$ cat src/rtl/wb_regfile_stage.sv
// Write-back stage: MEM/WB pipeline register, write-back select, 32-entry
// register file with two combinational read ports (same-cycle WB bypass),
// and a counter of committed register writes.
module wb_regfile_stage #(
  parameter int DATA_W   = 32,
  parameter int ADDR_W   = 5,
  parameter int NUM_REGS = 32,
  parameter int CNT_W    = 16
) (
  input  logic              Clk,
  input  logic              Rst,
  input  logic [1:0]        MEM_WB,
  input  logic [DATA_W-1:0] MEM_ReadData,
  input  logic [DATA_W-1:0] MEM_ALUResult,
  input  logic [ADDR_W-1:0] MEM_WriteReg,
  input  logic              Stall,
  input  logic              Flush,
  input  logic [ADDR_W-1:0] ID_ReadReg1,
  input  logic [ADDR_W-1:0] ID_ReadReg2,
  output logic [DATA_W-1:0] ID_ReadData1,
  output logic [DATA_W-1:0] ID_ReadData2,
  output logic              WB_RegWrite,
  output logic [ADDR_W-1:0] WB_WriteReg,
  output logic [DATA_W-1:0] WB_WriteData,
  output logic [CNT_W-1:0]  CommitCount
);

  // Write-back value selection: MemtoReg picks memory data over ALU result.
  function automatic logic [DATA_W-1:0] wb_select(
    input logic              memtoreg,
    input logic [DATA_W-1:0] read_data,
    input logic [DATA_W-1:0] alu_result
  );
    return memtoreg ? read_data : alu_result;
  endfunction

  // Read port resolution: r0 is zero, the WB instruction is the youngest
  // producer for its register (even while stalled), else the array value.
  function automatic logic [DATA_W-1:0] read_resolve(
    input logic [ADDR_W-1:0] addr,
    input logic              wb_we,
    input logic [ADDR_W-1:0] wb_addr,
    input logic [DATA_W-1:0] wb_data,
    input logic [DATA_W-1:0] rf_data
  );
    if (addr == '0) begin
      return '0;
    end else if (wb_we && (wb_addr == addr)) begin
      return wb_data;
    end else begin
      return rf_data;
    end
  endfunction

  // MEM-side (stage p0) values entering the pipeline register.
  logic              vld_p0;
  logic [ADDR_W-1:0] writereg_p0;
  logic [DATA_W-1:0] writedata_p0;

  // MEM/WB pipeline register (stage p1).
  logic              vld_p1;
  logic [ADDR_W-1:0] writereg_p1;
  logic [DATA_W-1:0] writedata_p1;

  logic              commit;
  logic [CNT_W-1:0]  count;
  logic [DATA_W-1:0] rf [NUM_REGS];

  // ---- stage p0: MEM outputs, write-back value chosen before capture ----
  // Decode MEM control and pick the write-back value ahead of the register.
  always_comb begin
    vld_p0       = MEM_WB[1];
    writereg_p0  = MEM_WriteReg;
    writedata_p0 = wb_select(MEM_WB[0], MEM_ReadData, MEM_ALUResult);
  end

  // ---- stage p1: MEM/WB register ----
  // Capture with Flush > Stall > load priority; Flush inserts a bubble.
  always_ff @(posedge Clk or posedge Rst) begin
    if (Rst) begin
      vld_p1       <= 1'b0;
      writereg_p1  <= '0;
      writedata_p1 <= '0;
    end else if (Flush) begin
      vld_p1       <= 1'b0;
      writereg_p1  <= '0;
      writedata_p1 <= '0;
    end else if (!Stall) begin
      vld_p1       <= vld_p0;
      writereg_p1  <= writereg_p0;
      writedata_p1 <= writedata_p0;
    end
  end

  // A WB instruction commits on the first unstalled edge; r0 writes are dropped.
  always_comb begin
    commit = vld_p1 && (writereg_p1 != '0) && !Stall;
  end

  // ---- commit: register file and commit counter ----
  // Register array update; entry 0 is never written so it stays zero.
  always_ff @(posedge Clk or posedge Rst) begin
    if (Rst) begin
      for (int i = 0; i < NUM_REGS; i++) begin
        rf[i] <= '0;
      end
    end else if (commit) begin
      rf[writereg_p1] <= writedata_p1;
    end
  end

  // Count committed writes, wrapping naturally at 2**CNT_W.
  always_ff @(posedge Clk or posedge Rst) begin
    if (Rst) begin
      count <= '0;
    end else if (commit) begin
      count <= count + CNT_W'(1);
    end
  end

  // Combinational read ports with WB bypass.
  always_comb begin
    ID_ReadData1 = read_resolve(ID_ReadReg1, vld_p1, writereg_p1, writedata_p1, rf[ID_ReadReg1]);
    ID_ReadData2 = read_resolve(ID_ReadReg2, vld_p1, writereg_p1, writedata_p1, rf[ID_ReadReg2]);
  end

  // Expose the WB write for forwarding and the commit count.
  always_comb begin
    WB_RegWrite  = vld_p1;
    WB_WriteReg  = writereg_p1;
    WB_WriteData = writedata_p1;
    CommitCount  = count;
  end

endmodule

$ cat config.mk
export PLATFORM = ihp-sg13g2
export DESIGN_NAME = wb_regfile_stage
export DESIGN_NICKNAME = d
export VERILOG_FILES = /design/src/rtl/wb_regfile_stage.sv
export SDC_FILE = /design/constraint.sdc
export NUM_CORES = 2
export LEC_CHECK = 0
export ABC_AREA = 1
export BUFFER_PORTS_ARGS = -buffer_cell sg13g2_buf_4
export CAP_MARGIN = 40
export CORE_ASPECT_RATIO = 2
export CORE_MARGIN = 20
export CORE_UTILIZATION = 30
export DETAILED_ROUTE_END_ITERATION = 12
export PLACE_DENSITY_LB_ADDON = 0.08
export RECOVER_POWER = 100
export SLEW_MARGIN = 20
export SYNTH_ARGS = -nofsm -noshare
export SYNTH_HDL_FRONTEND = slang
export SYNTH_SLANG_ARGS = --single-unit
export TNS_END_PERCENT = 10
$ cat constraint.sdc
create_clock -name Clk -period 49 [get_ports Clk]
set_clock_uncertainty 0.15 [all_clocks]
set_input_delay 4.9 -clock Clk [delete_from_list [all_inputs] [get_ports Clk]]
set_output_delay 4.9 -clock Clk [all_outputs]
set_load 0.03 [all_outputs]
# After elaboration in Yosys (flattened, before gate mapping)
# Index checks and enable logic that the tools add are counted.
[word_totals]
word_cells = 76
regBits = 1078
output_inout_bits = 118
[classes]
n_eq_ne = 3
n_reduce_logical = 9
add_sub_neg = 1
magnitude_cmp = 4
n_mux = 20
n_bitwise = 3
[ops]
columns = ["op", "n"]
rows = [
  ["1024-bit bitwise mux", 1],
  ["32-bit 2-to-1 mux", 12],
  ["32-bit binary-select mux with 5-bit select", 2],
  ["32-bit demux with 5-bit select", 1],
  ["6-bit >= comparator, second input constant", 3],
  ["5-bit NOT with 6-bit output", 3],
  ["16-bit by 1-bit adder with 16-bit output, second input constant", 1],
  ["5-bit equality test", 2],
  ["5-bit zero test", 2],
  ["5-bit 2-to-1 mux", 2],
  ["6-bit by 1-bit < comparator with 1-bit output, second input constant", 1],
  ["1-bit logical AND", 5],
  ["5-bit nonzero test", 1],
  ["1-bit 2-to-1 mux", 2],
  ["2-bit by 1-bit != test with 1-bit output, second input constant", 1],
  ["1-bit zero test", 1],
]

# Longest topological paths before layout
[depth]
word_depth = 6
mapped_depth = 14
ltp_nobuf = 11

# Worst setup path before layout
# Ideal clock, no wire load.
[synth_timing]
path_type = "input-to-output"
from = "in ID_ReadReg2[2]"
to = "out ID_ReadData2[18]"
path_stages = 12
setup_slack_ns = 38.064
t_arrival_ns = 5.886
path_cell_list = "buf_8 -> inv_2 -> buf_8 -> buf_4 -> buf_8 -> buf_4 -> o21ai_1 -> o21ai_1 -> nor2_1 -> nor2_1 -> nand2_1 -> a21oi_1"
[synth_between]
elab_chain_len = 6
elab_cells_between_ends = 9
[synth_rtl]
columns = ["item", "line_no", "source"]
rows = [
  ["start, declared", "19", "input logic [ADDR_W-1:0] ID_ReadReg2,"],
  ["5-bit NOT with 6-bit output (implied by the code)", "124", "ID_ReadData2 = read_resolve(ID_ReadReg2, vld_p1, writereg_p1, writedata_p1, rf[ID_ReadReg2]);"],
  ["32-bit binary-select mux with 5-bit select", "124", ""],
  ["32-bit 2-to-1 mux (implied by the code) (2 in series)", "124", ""],
  ["32-bit 2-to-1 mux", "48", "end else if (wb_we && (wb_addr == addr)) begin"],
  ["32-bit 2-to-1 mux *", "46", "if (addr == '0) begin"],
  ["end, declared", "21", "output logic [DATA_W-1:0] ID_ReadData2,"],
]
# Mark *: on every way between the ends. The rest lies on a longest branch, timed or not. The select of a mux whose other input is x is not followed.

# Final worst setup path
[layout_timing]
from = "in ID_ReadReg2[0]"
to = "out ID_ReadData2[18]"
# Same word-level chain as after synthesis.

==> results.sh <==
export IMPL_final_util_pct=32.94
export IMPL_synth_nets=8234
export IMPL_antenna_left=0
export IMPL_grt_overflow_total=0
export IMPL_cts_made_buffers=172
export IMPL_dr_pass1_iters=5
export IMPL_initial_core_util_pct=30.19
export IMPL_internal_power_uw=1777
export IMPL_seq_area_frac_synth_pct=45.94
export IMPL_syn_avg_cell_area_um2=13.69
export IMPL_drv_slew=0
export IMPL_io_buffers=202
export IMPL_antenna_found_initial=11
export IMPL_cp_start_kind="primary input"
export IMPL_drt_iter0_markers=5052
export IMPL_fin_crit_sh_pct=27.72
export IMPL_fp_dieH_um=902.3
export IMPL_num_rows=227
export IMPL_timing_slew_headroom_pct=54.98
export IMPL_gp_routability_congestion=0.5116
export IMPL_track_usage_pct=12.70
export IMPL_design_core_area_mm2=0.3694
export IMPL_wl_per_cell_um=48.18
export IMPL_cp_required_ns=43.95
export IMPL_dp_cells=8770
export IMPL_io_pins=203
export IMPL_p_total_uw=2265
export IMPL_period_needed_ns=13.58
export IMPL_grt_pass1_wl_um=579000
export IMPL_nets=9030
export IMPL_insertion_delay_ns=0.41
export IMPL_tightest_slew_ns=1.129
export IMPL_vias=63420
export IMPL_wl_um=431500
export IMPL_max_freq_mhz=73.63
export IMPL_netlist_instances=8149
export IMPL_place_hpwl_um=341000
export IMPL_synth_warning_count=1
export IMPL_cts_repair_resized=0
export IMPL_hp_start="CommitCount[15]$_DFFE_PP0P_"
export IMPL_grt_pass1_vias=59080
export IMPL_status="finished, final reports clean"
export IMPL_leakage_uw=15.89
export IMPL_mostFrequentLayoutCells="nand2_1, o21ai_1, buf_1, dfrbpq_1, a21oi_1"
export IMPL_stdcell_count=8956
export IMPL_r2r_start="WB_RegWrite$_DFFE_PP0P_"
export IMPL_die_x_um=471.2
export IMPL_power_share_switching_pct=20.84
export IMPL_fin_tns_setup_ns=0
export IMPL_ys_ff_latch=1046
export IMPL_p_sw_uw=472.0
export IMPL_area_growth_syn_to_layout_pct=9.106
export IMPL_multiInputGateArea_mm2=0.04805
export IMPL_grt_max_degree=9
export IMPL_critPathCaptureType="output port"
export IMPL_num_tap_cells=0
export IMPL_synth_cell_type_count=31
export IMPL_seq_power_share_pct=53.2
export IMPL_critical_path_class="in2out"
export IMPL_clk_pin_slew_ns=0.03
export IMPL_setup_viol=0
export IMPL_cts_hold_buf=0
export IMPL_fin_area_mm2=0.1217
export IMPL_rsz0062_at_grt="false"
export IMPL_cts_tree="done"
export IMPL_final_common_cell="nand2_1"
export IMPL_final_hold_viol_count=0
export IMPL_drc=0
export IMPL_clkSinkCount=1046
export IMPL_clockRootBuffer="buf_16"
export IMPL_htree_levels=5
export IMPL_final_seq_area_mm2=0.05124
export IMPL_hp_class="reg2reg"
export IMPL_drv_fanout=0
export IMPL_dieArea_mm2=0.4252
export IMPL_syn_area_mm2=0.1115
export IMPL_via_per_inst=7.081
export IMPL_clockBufferDepth=4
export IMPL_powerDensity_mw_per_mm2=18.61
export IMPL_placed_area_mm2=0.1144
export IMPL_drv_cap=0
export IMPL_timing_critical_path_from="ID_ReadReg2[0]"
export IMPL_clock_power_share_pct=37.8
export IMPL_drive_gt1_share_pct=3.127
export IMPL_postCtsSetupBuffers=0
export IMPL_cp_arrival_ns=8.53
export IMPL_cp_max_fo=8
export IMPL_fillers=25060
export IMPL_combPwrFrac_pct=9.0
export IMPL_max_vdd_ir_drop_v=0.0005667
==> flip-flops by register name (all words and copies together), names as in the netlist <==
signal and cells:
rf 992, WB_RegWrite 1, WB_WriteReg 5, WB_WriteData 32, CommitCount 16
==> through the flow <==
stage / setup WS [ns] / hold WS [ns]
finish: 35.42 / 0.1308
floorplan: 26.23 / 0.1175
global route: 35.03 / 0.1458
detailed placement: 35.73 / 0.1309
global placement: 35.77 / 0.1275
CTS: 35.72 / 0.1355
==> critical path, cell delays in order <==
cell and delay (ns):
buf_4 0.09, nor2_1 0.53, nand2_1 0.84, inv_1 0.52, buf_1 0.31, buf_1 0.26, buf_1 0.16, a21oi_1 0.07
o21ai_1 0.06, nor2_1 0.07, nor2_1 0.07, nand2_1 0.09, a21oi_1 0.30, buf_1 0.23
==> synth_stat cells, drive strengths merged <==
cell type     n  area [um2]
a21o          2       25.40
a21oi       877        7956
a221oi        1       14.52
a22oi        96        1041
and2          4       36.29
and3          3       38.10
buf         775        8794
dfrbpq     1046       51240
inv         617        3386
nand2      1867       13560
nand2b      191        1733
nand3       578        5244
nand3b        1       12.70
nand4         5       54.43
nor2        375        2743
nor2b        33       303.0
nor3         58       562.5
nor4          5       65.32
o21ai      1600       14520
xnor2         6       87.09
xor2          9       130.6
==> power groups by stage <==
stage               clock network (uW)  logic (uW)  registers, uW
floorplan                            0         122           1270
global placement                     0         211           1210
detailed placement                   0         210           1210
CTS                                840         211           1210
global route                       873         225           1210
finish                             855         204           1210
==> final timing paths <==
check	endpoint	slack (ns)	cells past startpoint
min	CommitCount[15]$_DFFE_PP0P_	0.13	1
max in group asynchronous	rf[111]$_DFFE_PP0P_	40.95	12
min in group asynchronous	rf[133]$_DFFE_PP0P_	4.76	2
min reg2reg	CommitCount[15]$_DFFE_PP0P_	0.13	1
max reg2reg	rf[250]$_DFFE_PP0P_	45.58	12
max	ID_ReadData2[18]	35.42	14
==> final cells by class <==
type	count	area share (%)
Clock buffer	181	6.746
Antenna cell	3	0.01342
Sequential cell	1046	42.10
Timing Repair Buffer	1397	8.871
Inverter	617	2.774
Clock inverter	1	0.005963
Multi-Input combinational cell	5711	39.48
==> layer usage <==
metal	global-route usage (%)	routed length [um]	up-vias
Metal5	0.02303	410	-
Metal3	18.99	180700	2731
Metal4	0.5720	26640	28
Metal2	32.51	223800	31330
Metal1	-	-	29320
==> cells by family (layout without fill, tap and decap cells) <==
family                 count (synthesis)  count (layout)  share of synthesized area (%)
AND/OR/NAND/NOR                     3120            3120                          21.83
XOR/XNOR                              15              15                         0.1952
flip-flops                          1046            1046                          45.94
buffers and inverters               1392            2196                          10.92
other                                  0               3                              0
AO/OA/AOI/OAI                       2576            2576                          21.12
No activity file was read; power rests on OpenSTA's default activity.
